<file path="config.mk">
export PLATFORM = asap7
export DESIGN_NAME = seq_alu
export DESIGN_NICKNAME = d
export VERILOG_FILES = /design/src/rtl/seq_alu.sv
export SDC_FILE = /design/constraint.sdc
export NUM_CORES = 1
export LEC_CHECK = 0
export BUFFER_PORTS_ARGS = -buffer_cell BUFx2_ASAP7_75t_R
export CORE_UTILIZATION = 65
export CORNER = BC
export CTS_CLUSTER_DIAMETER = 5
export DETAILED_ROUTE_END_ITERATION = 8
export PLACE_DENSITY_LB_ADDON = 0.3
export SLEW_MARGIN = 25
export SYNTH_ARGS = -nofsm -noshare
export SYNTH_HDL_FRONTEND = slang
export SYNTH_SLANG_ARGS = --single-unit
</file>
<file path="constraint.sdc">
# times in ps, capacitances in fF
create_clock -name clk -period 520 [get_ports clk]
set_input_delay 52 -clock clk [delete_from_list [all_inputs] [get_ports clk]]
set_output_delay 52 -clock clk [all_outputs]
set_load 2 [all_outputs]
</file>
<file path="src/rtl/seq_alu.sv">
// seq_alu: multi-cycle ALU with bit-serial shifts and an optional shift-add
// multiplier that is built only when SEQ_ALU_MUL_EN is defined.
module seq_alu #(
  parameter int WIDTH = 32
) (
  input  logic             clk,
  input  logic             rst_n,
  input  logic             start,
  input  logic [3:0]       op,
  input  logic [WIDTH-1:0] x,
  input  logic [WIDTH-1:0] y,
  output logic             busy,
  output logic             done,
  output logic [WIDTH-1:0] r,
  output logic             overflow,
  output logic             zero,
  output logic             err
);
  localparam int SW = $clog2(WIDTH);
  localparam int CW = SW + 1;

  localparam logic [3:0] OP_ADDU = 4'b0000;
  localparam logic [3:0] OP_ADD  = 4'b0001;
  localparam logic [3:0] OP_OR   = 4'b0010;
  localparam logic [3:0] OP_SUBU = 4'b0100;
  localparam logic [3:0] OP_SUB  = 4'b0101;
  localparam logic [3:0] OP_SLTU = 4'b0110;
  localparam logic [3:0] OP_SLT  = 4'b0111;
  localparam logic [3:0] OP_AND  = 4'b1000;
  localparam logic [3:0] OP_XOR  = 4'b1001;
  localparam logic [3:0] OP_SLL  = 4'b1010;
  localparam logic [3:0] OP_SRL  = 4'b1011;
  localparam logic [3:0] OP_SRA  = 4'b1100;
`ifdef SEQ_ALU_MUL_EN
  localparam logic [3:0] OP_MUL  = 4'b1101;
`endif

  typedef enum logic [1:0] {IDLE = 2'd0, EXEC = 2'd1, DONE = 2'd2} state_t;

  // Handshake: a request is taken on a rising edge with start=1 and busy=0;
  // start while busy=1 is dropped. done pulses one cycle as r/flags update.
  state_t           state;
  logic [3:0]       op_q;
  logic [WIDTH-1:0] a_q;
  logic [WIDTH-1:0] b_q;
  logic [CW-1:0]    cnt;
  logic [CW-1:0]    cnt_init;
  logic             accept;
  logic             step;
  logic [WIDTH-1:0] sum;
  logic [WIDTH:0]   diff;
  logic [WIDTH-1:0] sh_step;
  logic [WIDTH-1:0] res_r;
  logic             of_add;
  logic             of_sub;
  logic             res_of;
  logic             res_err;
`ifdef SEQ_ALU_MUL_EN
  logic [WIDTH-1:0] hi_q;
  logic [WIDTH:0]   mul_sum;
  logic [WIDTH-1:0] hi_nx;
  logic [WIDTH-1:0] lo_nx;
`endif

  assign accept = start && !busy;
  assign step   = (cnt != '0);

  // cnt holds the number of serial steps still to run; zero means one pass.
  always_comb begin
    cnt_init = '0;
    case (op)
      OP_SLL, OP_SRL, OP_SRA: cnt_init = CW'(y[SW-1:0]);
`ifdef SEQ_ALU_MUL_EN
      OP_MUL:                 cnt_init = CW'(WIDTH);
`endif
      default:                cnt_init = '0;
    endcase
  end

  always_comb begin
    sum    = a_q + b_q;
    diff   = {1'b0, a_q} + {1'b0, ~b_q} + {{WIDTH{1'b0}}, 1'b1};
    of_add = (a_q[WIDTH-1] == b_q[WIDTH-1]) && (sum[WIDTH-1] != a_q[WIDTH-1]);
    of_sub = (a_q[WIDTH-1] != b_q[WIDTH-1]) && (diff[WIDTH-1] != a_q[WIDTH-1]);
    case (op_q)
      OP_SLL:  sh_step = {a_q[WIDTH-2:0], 1'b0};
      OP_SRA:  sh_step = {a_q[WIDTH-1], a_q[WIDTH-1:1]};
      default: sh_step = {1'b0, a_q[WIDTH-1:1]};
    endcase
`ifdef SEQ_ALU_MUL_EN
    // {hi_q, b_q} is the partial product; b_q doubles as the multiplier.
    mul_sum = {1'b0, hi_q} + (b_q[0] ? {1'b0, a_q} : '0);
    hi_nx   = mul_sum[WIDTH:1];
    lo_nx   = {mul_sum[0], b_q[WIDTH-1:1]};
`endif
    res_r   = '0;
    res_of  = 1'b0;
    res_err = 1'b0;
    case (op_q)
      OP_ADDU: res_r = sum;
      OP_ADD:  begin res_r = sum; res_of = of_add; end
      OP_OR:   res_r = a_q | b_q;
      OP_SUBU: res_r = diff[WIDTH-1:0];
      OP_SUB:  begin res_r = diff[WIDTH-1:0]; res_of = of_sub; end
      OP_SLTU: res_r = WIDTH'(!diff[WIDTH]);
      OP_SLT:  res_r = WIDTH'(of_sub ^ diff[WIDTH-1]);
      OP_AND:  res_r = a_q & b_q;
      OP_XOR:  res_r = a_q ^ b_q;
      OP_SLL, OP_SRL, OP_SRA: res_r = step ? sh_step : a_q;
`ifdef SEQ_ALU_MUL_EN
      OP_MUL:  begin res_r = lo_nx; res_of = |hi_nx; end
`endif
      default: res_err = 1'b1;
    endcase
  end

  always_ff @(posedge clk or negedge rst_n) begin
    if (!rst_n) begin
      state    <= IDLE;
      busy     <= 1'b0;
      done     <= 1'b0;
      r        <= '0;
      overflow <= 1'b0;
      zero     <= 1'b0;
      err      <= 1'b0;
      op_q     <= '0;
      a_q      <= '0;
      b_q      <= '0;
      cnt      <= '0;
`ifdef SEQ_ALU_MUL_EN
      hi_q     <= '0;
`endif
    end else begin
      done <= 1'b0;
      case (state)
        EXEC: begin
          if (step) begin
            cnt <= cnt - CW'(1);
            if (op_q == OP_SLL || op_q == OP_SRL || op_q == OP_SRA) a_q <= sh_step;
`ifdef SEQ_ALU_MUL_EN
            if (op_q == OP_MUL) begin
              hi_q <= hi_nx;
              b_q  <= lo_nx;
            end
`endif
          end
          if (cnt <= CW'(1)) begin
            state    <= DONE;
            busy     <= 1'b0;
            done     <= 1'b1;
            r        <= res_r;
            overflow <= res_of;
            zero     <= (res_r == '0);
            err      <= res_err;
          end
        end
        default: begin
          if (accept) begin
            state <= EXEC;
            busy  <= 1'b1;
            op_q  <= op;
            a_q   <= x;
            b_q   <= y;
            cnt   <= cnt_init;
`ifdef SEQ_ALU_MUL_EN
            hi_q  <= '0;
`endif
          end else begin
            state <= IDLE;
          end
        end
      endcase
    end
  end
endmodule

</file>
==> reports/summary.txt, run 1 <==
ROUTING
----------------------------------------------------------------------------------
Total wirelength of the detailed-routed design                            4.966 mm
Count of antenna-violating nets left after detailed routing                      0
Count of vias placed by the detailed router                                  16260
DRC                                                                              0
Drt first pass iters                                                             4
Drt wl/cell                                                               2.695 um
Starting DRT DRC Count                                                         495
Routed vias/inst                                                             8.821

CRITICAL PATH
----------------------------------------------------------------------------------
Critical path fanouts, max                                                      23
Type of the worst setup path                                            reg -> reg
Critical path cell sequence                                           BUFx3 -> INVx1 -> OR4x1 -> AND2x2 -> OA21x2 -> AOI21x1 -> AO21x1 -> AOI221x1 -> OA211x2 -> AND5x2 -> AND4x1 -> AO32x2
Crit path max-delay cell type                                                OR4x1
Req. time, crit path                                                        576 ps
Critical Path Start Type                                                 flip-flop
Endpoint type of the worst setup path                                    flip-flop
Critical path data arrival time                                             492 ps
Peak per-stage delay on the critical path                                    80 ps

YOSYS
----------------------------------------------------------------------------------
Primary flip-flop cell chosen by synthesis mapping                     DFFASRHQNx1
Flip-flop and latch count after synthesis                                      113
Warnings from Yosys                                                              1
Top-area cell type share of the netlist area                                0.2259
Number of distinct library cells after synthesis                                50
Sequential-to-total area share from yosys stat                              0.2259
Mapped Avg Cell Area                                                   0.1202 um^2
Cell accounting for the most synthesized area                          DFFASRHQNx1
Asr flop ratio synth                                                         1.000
Synth Cell Area                                                         189.6 um^2
Most area-consuming cells after synthesis                             DFFASRHQNx1 (23%), NAND2x1 (7.7%), OA21x2 (6.9%)
Gate count of the mapped netlist                                              1578

FLOORPLANNING
----------------------------------------------------------------------------------
Initial Util                                                                0.6659
Die Y                                                                     19.08 um
Width of the chip                                                         19.08 um
Core area                                                               284.7 um^2
Placement row count                                                             62
Area of the die                                                         364.0 um^2
Top-level port count                                                           108

TIMING
----------------------------------------------------------------------------------
Endpoints failing setup                                                          0
Accumulated negative setup slack                                              0 ps
Number of pins with negative max-slew slack in the final report                  0
Hold violation count in the final report                                         0
Post-route minimum period                                                 435.7 ps
Top achievable clock speed                                                2295 MHz
Slew HR                                                                     0.3987
Transition time at the pin with the least slew margin                     192.4 ps
Final worst-path cycle share                                                0.8379
RSZ-0062 raised after global routing                                            no
Clock tree skew after final layout                                        4.343 ps

CLOCK TREE
----------------------------------------------------------------------------------
Root buf cell                                                                BUFx4
H-tree depth                                                                     4
CTS tree                                                                     built
Bufs on Longest Clock Path                                                       2
TritonCTS Sinks                                                                113
Clock buffer count from CTS                                                     17
Clock-pin slew on the worst setup and hold paths                             12 ps
Clock latency at the later pin of the worst-skew pair                        64 ps

RUN
----------------------------------------------------------------------------------
Number of max-cap violations                                                     0

GRT
----------------------------------------------------------------------------------
M3 track utilization from global routing                                    0.2860
Overall global routing resource usage                                       0.1620
Maximum number of pins on one net before global-route repair                    69
Via count of the first global-routing pass                                   13520
Remaining Overflow, GRT                                                          0
Global-route wire length before repair                                    7.472 mm
Global-route M4 utilization                                                0.06718
Global route hottest layer                                                      M2
M2 Track Usage GR                                                           0.4165

MIN PATH
----------------------------------------------------------------------------------
Type of the worst min-delay path                                         in -> reg

PLACEMENT
----------------------------------------------------------------------------------
Final RePlAce weighted congestion                                           0.6643
Dpl hpwl                                                                  3.807 mm
Port Buffers                                                                   107

FINISH
----------------------------------------------------------------------------------
Final nets                                                                    1780
Signed area change from the synthesized netlist to the final layout         6.736%
Fraction of layout cells with a size suffix above 1                         0.3682
Diode count                                                                      0

STATUS
----------------------------------------------------------------------------------
Status                                                                finished clean

[layer usage]
layer  routed length, um  share of wire
M5                   110          0.022
M6                    10         0.0020
M7                     0              0
M2                  1684           0.34
M4                   994           0.20
M3                  2164           0.44
[layout make-up]
type	instances	area (um^2)
well taps	124	3.616
clock buffers	23	4.170
flip-flops and latches	113	42.84
tie cells	113	4.943
inverters	121	5.380
repair buffers	133	9.987
fillers	1547	82.35
multi-input cells	1208	130.8
clock inverters	8	0.6561
[cells in the mapped netlist, types with 3 or more instances]
master,number
AND2x2,101
AND3x1,63
AND4x1,25
AND5x1,9
AO211x2,3
AO21x1,146
AO221x1,11
AO22x1,39
AO31x2,3
AO32x1,18
AOI211x1,11
AOI21x1,61
AOI221x1,11
AOI22x1,6
BUFx2,111
BUFx3,15
BUFx4f,3
BUFx6f,6
DFFASRHQNx1,113
INVx1,117
INVx2,3
MAJx2,22
NAND2x1,166
NOR2x1,58
NOR3x1,4
OA211x2,71
OA21x2,129
OA222x2,8
OA22x2,8
OAI21x1,44
OAI22x1,6
OR2x2,29
OR3x1,35
OR4x1,13
OR5x1,7
XNOR2x1,4
XNOR2x2,52
XOR2x1,4
XOR2x2,27
[state kept, by name (all words and copies together) (netlist names)]
name,flops
err,1
done,1
busy,1
b_q,32
zero,1
cnt,6
state,2
overflow,1
a_q,32
op_q,4
r,32
[worst max-delay path, delay by kind of cell, from the launching register on]
| kind | cells | cell delay (ps) |
|---|---|---|
| AND/OR/NAND/NOR | 4 | 169 |
| AO/OA/AOI/OAI | 6 | 132 |
| buffers and inverters | 2 | 72 |
| flip-flops | 1 | 39 |
[metrics by stage]
step                  util  setup slack [ps]  cells  area [um^2]  hold slack (ps)
floorplan                -             148.5   1690        194.5            35.10
global placement    0.6913             106.6   1802        196.8            39.95
detailed placement  0.6913             102.1   1802        196.8            40.19
CTS                 0.7098             95.76   1839        202.1          0.07343
global route        0.7108             81.45   1843        202.4           0.2508
finish              0.7108             84.30   1843        202.4            2.090
[cell families (layout without fill, tap and decap cells)]
logic type | after synthesis | after routing | synth area share
AO/OA/AOI/OAI | 582 | 582 | 0.3505
AND/OR/NAND/NOR | 515 | 515 | 0.2475
buffers and inverters | 256 | 285 | 0.08435
flip-flops | 113 | 113 | 0.2259
XOR/XNOR | 87 | 87 | 0.07420
adder cells (fa/ha/maj) | 24 | 24 | 0.01738
other | 1 | 113 | 0.0002307
[worst paths after layout]
path / from / endpoint / slack (ps) / cells after the start
setup reg to reg: op_q[3] / zero / 84 / 12
hold reg to reg: r[20] / r[20] / 40 / 1
min in group asynchronous: rst_n / b_q[25] / 12 / 1
hold / removal: y[11] / b_q[11] / 2 / 2
max in group asynchronous: rst_n / zero / 403 / 2
setup / recovery: op_q[3] / zero / 84 / 12
[layout by cell type (no fill, tap or decap), types with 4 or more instances in the layout]
master,instances
DFFASRHQNx1,113
AOI221x1,11
AO221x1,11
OA211x2,71
INVx1,116
OR2x2,29
XOR2x2,27
AND4x1,25
INVx2,4
XNOR2x1,4
AND5x1,9
OR3x1,35
AND3x1,63
OR4x1,13
TIEHIx1,113
OA22x2,8
XNOR2x2,52
BUFx3,15
OR5x1,7
NAND2x1,165
BUFx10,16
AO21x1,146
AND2x2,101
XOR2x1,4
BUFx2,120
MAJx2,22
OAI21x1,44
AOI22x1,6
OA21x2,129
OA222x2,8
OAI22x1,6
AOI211x1,11
NOR3x1,4
AOI21x1,61
AO32x1,18
INVx3,5
AO22x1,39
NOR2x1,58
[timing repair]
item / in CTS / in global routing
setup buffers: 0 / 0
hold buffers: 6 / 4
hold endpoints to repair: 6 / 4
resized for setup: 0 / 0
Power of run 1 is not shown: default switching activity piles up to over one toggle a cycle in this logic, so the estimate is an artifact.
==> run 2, diff against run 1 <==
Settings changed: CORE_UTILIZATION 65 to 56.
Clock period 520 ps to 358 ps, I/O delays scaled along.
==> reports/summary.txt, run 2 (synthesis results as in run 1) <==
STATUS
----------------------------------------------------------------------------------
Status                                                                finished, violations left
Violations in the final reports                                       negative setup slack

FINISH
----------------------------------------------------------------------------------
Commonest non-fill, non-tap cell in the layout                               BUFx2
Final nets                                                                    1948
Most frequent cells in the layout                                     BUFx2 (180), NAND2x1 (165), AO21x1 (146), OA21x2 (129), INVx1 (115)
Diode count                                                                      0
Total area of multi-input combinational cells                           130.8 um^2
Fillers                                                                       1765
Largest registers in the final layout                                 a_q: 32 flops, b_q: 32 flops, r: 32 flops
Signed area change from the synthesized netlist to the final layout         14.66%
Non-Filler Instances                                                          2021
Fraction of layout cells with a size suffix above 1                         0.4250
Register Area                                                           42.84 um^2

ROUTING
----------------------------------------------------------------------------------
Starting DRT DRC Count                                                         435
DRC                                                                              0
Total wirelength of the detailed-routed design                            5.358 mm
Drt first pass iters                                                             4
Count of vias placed by the detailed router                                  17120
Routed vias/inst                                                             8.470
Count of antenna-violating nets left after detailed routing                      0
Drt wl/cell                                                               2.651 um

FLOORPLANNING
----------------------------------------------------------------------------------
Die Y                                                                     20.40 um
Width of the chip                                                         20.40 um
Initial Util                                                                0.5709
Top-level port count                                                           108
Core area                                                               332.1 um^2
Area of the die                                                         416.2 um^2
Placement row count                                                             67

CRITICAL PATH
----------------------------------------------------------------------------------
Type of the worst setup path                                            reg -> reg
Critical path fanouts, max                                                       5
Req. time, crit path                                                        405 ps
Depth of the worst register-to-register path                                    13
R2R Setup Slk                                                                -2 ps
Worst reg2reg path endpoint                                                   zero
Endpoint type of the worst setup path                                    flip-flop
Critical Path Start Type                                                 flip-flop
Critical path data arrival time                                             407 ps
Launch point of the worst reg-to-reg path                                   b_q[1]

GRT
----------------------------------------------------------------------------------
Remaining Overflow, GRT                                                          0
Overall global routing resource usage                                       0.1531
Global-route wire length before repair                                    7.947 mm
Maximum number of pins on one net before global-route repair                    79
Via count of the first global-routing pass                                   14630

PLACEMENT
----------------------------------------------------------------------------------
Final RePlAce weighted congestion                                           0.6689
Port Buffers                                                                   107
Dpl hpwl                                                                  4.172 mm
Cell count after placement                                                    1910

CLOCK TREE
----------------------------------------------------------------------------------
H-tree depth                                                                     4
Clock latency at the later pin of the worst-skew pair                        64 ps
Clock-pin slew on the worst setup and hold paths                             12 ps
TritonCTS Sinks                                                                113
Clock buffer count from CTS                                                     17
Root buf cell                                                                BUFx4
Bufs on Longest Clock Path                                                       2
CTS tree                                                                     built

TIMING
----------------------------------------------------------------------------------
Number of pins with negative max-slew slack in the final report                  0
Post-route minimum period                                                 360.3 ps
Clock tree skew after final layout                                        5.232 ps
Transition time at the pin with the least slew margin                     177.3 ps
Endpoints failing setup                                                          1
Hold violation count in the final report                                         0
Worst path setup slack after routing                                     -2.320 ps
Slew HR                                                                     0.4461
Top achievable clock speed                                                2775 MHz
Final worst-path cycle share                                                 1.006
RSZ-0062 raised after global routing                                           yes

RUN
----------------------------------------------------------------------------------
Number of max-cap violations                                                     0

MIN PATH
----------------------------------------------------------------------------------
Launch instance of the worst min-delay path                                   x[4]
Type of the worst min-delay path                                         in -> reg
Worst hold path depth                                                            4
Worst-case hold path end point                                              a_q[4]

==> run 2: cell count changes in the layout (fill, tap and decap cells not counted), sizes merged <==
| cell | change |
|---|---|
| BUF | +166 |
| INV | +2 |
==> run 2: area by class of cell <==
class / count / share of cell area
clock inverter: 10 / 0.004224
sequential: 113 / 0.1970
multi-input combinational: 1208 / 0.6016
clock buffer: 21 / 0.01878
timing repair buffer: 301 / 0.1129
tap: 134 / 0.01797
inverter: 121 / 0.02481
tie: 113 / 0.02273
==> run 2: worst max path at each step <==
stage            from  endpoint  slack (ps)
4_1_cts        b_q[0]      zero           2
2_1_floorplan  a_q[1]      zero           3
5_1_grt        b_q[0]      zero          -5
3_3_place_gp   b_q[0]      zero          10
3_5_place_dp   b_q[0]      zero           7
6_report       b_q[1]      zero          -2
==> run 2: repair_timing <==
| action | CTS | global route |
|---|---|---|
| setup buffers | 0 | 8 |
| setup endpoints to repair | 0 | 1 |
| hold buffers | 72 | 0 |
| hold endpoints to repair | 67 | 0 |
| resized for setup | 0 | 0 |
==> run 2: metrics by stage <==
stage	utilization	setup slack (ps)	hold slack [ps]	area, um^2	setup TNS, ps
final	0.6547	-2.320	1.921	217.4	-2.320
after detailed placement	0.6217	7.293	39.76	206.5	0
after floorplan	-	2.554	18.90	194.5	0
after global placement	0.6217	10.18	39.64	206.5	0
after CTS	0.6525	2.100	0.2505	216.7	0
after global routing	0.6547	-4.614	0.3365	217.4	-4.614
==> run 2: routing by layer <==
| layer | vias to the layer above | global-route usage | wire length, um |
|---|---|---|---|
| M3 | 1809 | 0.2705 | 2323 |
| M7 | - | 0 | 0 |
| M6 | 0 | 0 | 0 |
| M1 | 6059 | - | - |
| M4 | 138 | 0.06541 | 1030 |
| M5 | 4 | 0.02913 | 123 |
| M2 | 9108 | 0.3905 | 1880 |
==> run 2: worst max-delay path, stage by stage, from the launching register on <==
cell         delay, ps
DFFASRHQNx1         46
INVx2               18
FAx1                23
MAJx2               26
OAI21x1             14
AOI211x1            33
OA221x2             39
OA21x2              21
OR3x1               20
OA211x2             27
XNOR2x1             10
OA21x2              19
AND4x1              22
AO32x2              20
Power of run 2 is left out for the same reason.
==> run 3, diff against run 2 <==
Settings changed: CORE_UTILIZATION 56 to 53.
==> reports/summary.txt, run 3 (synthesis results as in run 1) <==
STATUS
----------------------------------------------------------------------------------
Status                                                                finished clean

CRITICAL PATH
----------------------------------------------------------------------------------
Crit path max-delay cell type                                          DFFASRHQNx1
Critical path data arrival time                                             402 ps
Worst reg2reg path endpoint                                                   zero
Cell mode on critical path                                                  AND4x1
Req. time, crit path                                                        406 ps
Launch point of the worst reg-to-reg path                                   b_q[0]
Type of the worst setup path                                            reg -> reg
Endpoint type of the worst setup path                                    flip-flop
Critical Path Start Type                                                 flip-flop
Critical path fanouts, max                                                       4
Kind of cell adding the most delay to the critical path               compound AO/OA/AOI/OAI gates
Critical path cell sequence                                           INVx1 -> AND2x2 -> FAx1 -> MAJx2 -> OA21x2 -> OA31x2 -> AO21x1 -> OA222x2 -> AND4x1 -> OA211x2 -> AND5x2 -> AND4x1 -> AO32x2
Count of buffer and inverter cells on the critical path                          1
Peak per-stage delay on the critical path                                    47 ps
Critical Path Source                                                        b_q[0]
Depth of the worst register-to-register path                                    13
Logic depth of the worst setup path including buffers                           13
Timing endpoint of the critical path                                          zero
R2R Setup Slk                                                                 4 ps

PLACEMENT
----------------------------------------------------------------------------------
Cell area reported after detailed placement                             206.3 um^2
Dpl hpwl                                                                  4.209 mm
Worst slack after detailed placement                                      8.795 ps
Final RePlAce weighted congestion                                           0.6686
Port Buffers                                                                   107

TIMING
----------------------------------------------------------------------------------
Top achievable clock speed                                                2825 MHz
Transition time at the pin with the least slew margin                     174.3 ps
Hold violation count in the final report                                         0
Clock tree skew after final layout                                        5.013 ps
Post-route minimum period                                                 353.9 ps
Endpoints failing setup                                                          0
Worst path setup slack after routing                                      4.050 ps
Final worst-path cycle share                                                0.9887
Slew HR                                                                     0.4553
Number of pins with negative max-slew slack in the final report                  0

CLOCK TREE
----------------------------------------------------------------------------------
Root buf cell                                                                BUFx4
H-tree depth                                                                     4
CTS tree                                                                     built
TritonCTS Sinks                                                                113
Bufs on Longest Clock Path                                                       2
Clock buffer count from CTS                                                     17
Clock-pin slew on the worst setup and hold paths                             12 ps
Clock latency at the later pin of the worst-skew pair                        66 ps

ROUTING
----------------------------------------------------------------------------------
Highest Signal Layer                                                            M7
Starting DRT DRC Count                                                         434
Drt wl/cell                                                               2.651 um
Drt first pass iters                                                             4
DRC                                                                              0
Length of routed M4 wiring                                                  973 um
Sum of routed wire segments on M2                                         1.945 mm
M3 wire length                                                            2.308 mm
Routed vias/inst                                                             8.376
Count of vias placed by the detailed router                                  16930
Total wirelength of the detailed-routed design                            5.357 mm
Count of antenna-violating nets left after detailed routing                      0

FINISH
----------------------------------------------------------------------------------
Signed area change from the synthesized netlist to the final layout         14.75%
Fillers                                                                       1875
Commonest non-fill, non-tap cell in the layout                               BUFx2
Diode count                                                                      0
Fraction of layout cells with a size suffix above 1                         0.4243
Largest registers in the final layout                                 a_q: 32 flops, b_q: 32 flops, r: 32 flops
Final nets                                                                    1943
Total non-filler cell area in the finished layout                       217.6 um^2
Most frequent cells in the layout                                     BUFx2 (183), NAND2x1 (165), AO21x1 (146), OA21x2 (129), INVx1 (115)

GRT
----------------------------------------------------------------------------------
Maximum number of pins on one net before global-route repair                    79
Overall global routing resource usage                                       0.1463
Global-route wire length before repair                                    8.018 mm
Remaining Overflow, GRT                                                          0
Via count of the first global-routing pass                                   14510

FLOORPLANNING
----------------------------------------------------------------------------------
Top-level port count                                                           108
Die Y                                                                     20.92 um
Placement row count                                                             69
Width of the chip                                                         20.92 um
Area of the die                                                         437.4 um^2
Core area                                                               351.1 um^2
Initial Util                                                                0.5401

MIN PATH
----------------------------------------------------------------------------------
Type of the worst min-delay path                                         in -> reg
Launch instance of the worst min-delay path                                  x[22]

RUN
----------------------------------------------------------------------------------
Number of max-cap violations                                                     0

[run 3: how the worst min path moves through the flow]
| stage | endpoint | depth (start not counted) | slack, ps |
|---|---|---|---|
| 3_3_place_gp | r[20] | 1 | 40 |
| 6_report | a_q[22] | 4 | 2 |
| 2_1_floorplan | a_q[0] | 0 | 19 |
| 5_1_grt | a_q[7] | 4 | 0.3 |
| 3_5_place_dp | r[20] | 1 | 40 |
| 4_1_cts | a_q[7] | 4 | 0.04 |
[run 3: what timing repair did]
action | 4_1_cts | 5_1_grt
hold buffers | 75 | 0
endpoints found under the setup margin | 0 | 1
setup buffers | 0 | 5
endpoints found under the hold margin | 84 | 0
gates resized for setup | 0 | 1
[run 3: layout make-up]
cell class	instances	area (um^2)	share of cell area
tie	113	4.943	0.02272
tap	138	4.024	0.01849
timing repair buffer	296	24.23	0.1114
sequential	113	42.84	0.1969
inverter	121	5.395	0.02479
clock inverter	9	0.7873	0.003618
clock buffer	23	4.549	0.02091
multi-input combinational	1208	130.8	0.6012
[run 3: worst reg2reg max path: cells and delay by family (launching register included)]
kind / cells / stage delay, ps
DFF: 1 / 47
and+or+nand+nor: 4 / 97
buffers and inverters: 1 / 11
adders and majority gates: 2 / 48
AOI/OAI and AO/OA: 6 / 135
[run 3: layer usage]
layer  GRT usage  vias up
M6     0.0001440        2
M4       0.05818      132
M3        0.2577     1688
M5       0.02859        6
M7      0.001422        -
M2        0.3762     9049
M1             -     6051
[run 3: metrics by stage]
| step | cells | hold slack (ps) | setup TNS, ps | util |
|---|---|---|---|---|
| 5_1_grt | 2021 | 0.3494 | -0.5460 | 0.6197 |
| 4_1_cts | 2016 | 0.03723 | 0 | 0.6183 |
| 6_report | 2021 | 2.405 | 0 | 0.6197 |
| 3_5_place_dp | 1909 | 40.35 | 0 | 0.5875 |
| 2_1_floorplan | 1690 | 18.90 | 0 | - |
| 3_3_place_gp | 1909 | 39.71 | 0 | 0.5875 |
Power of run 3 is left out for the same reason.
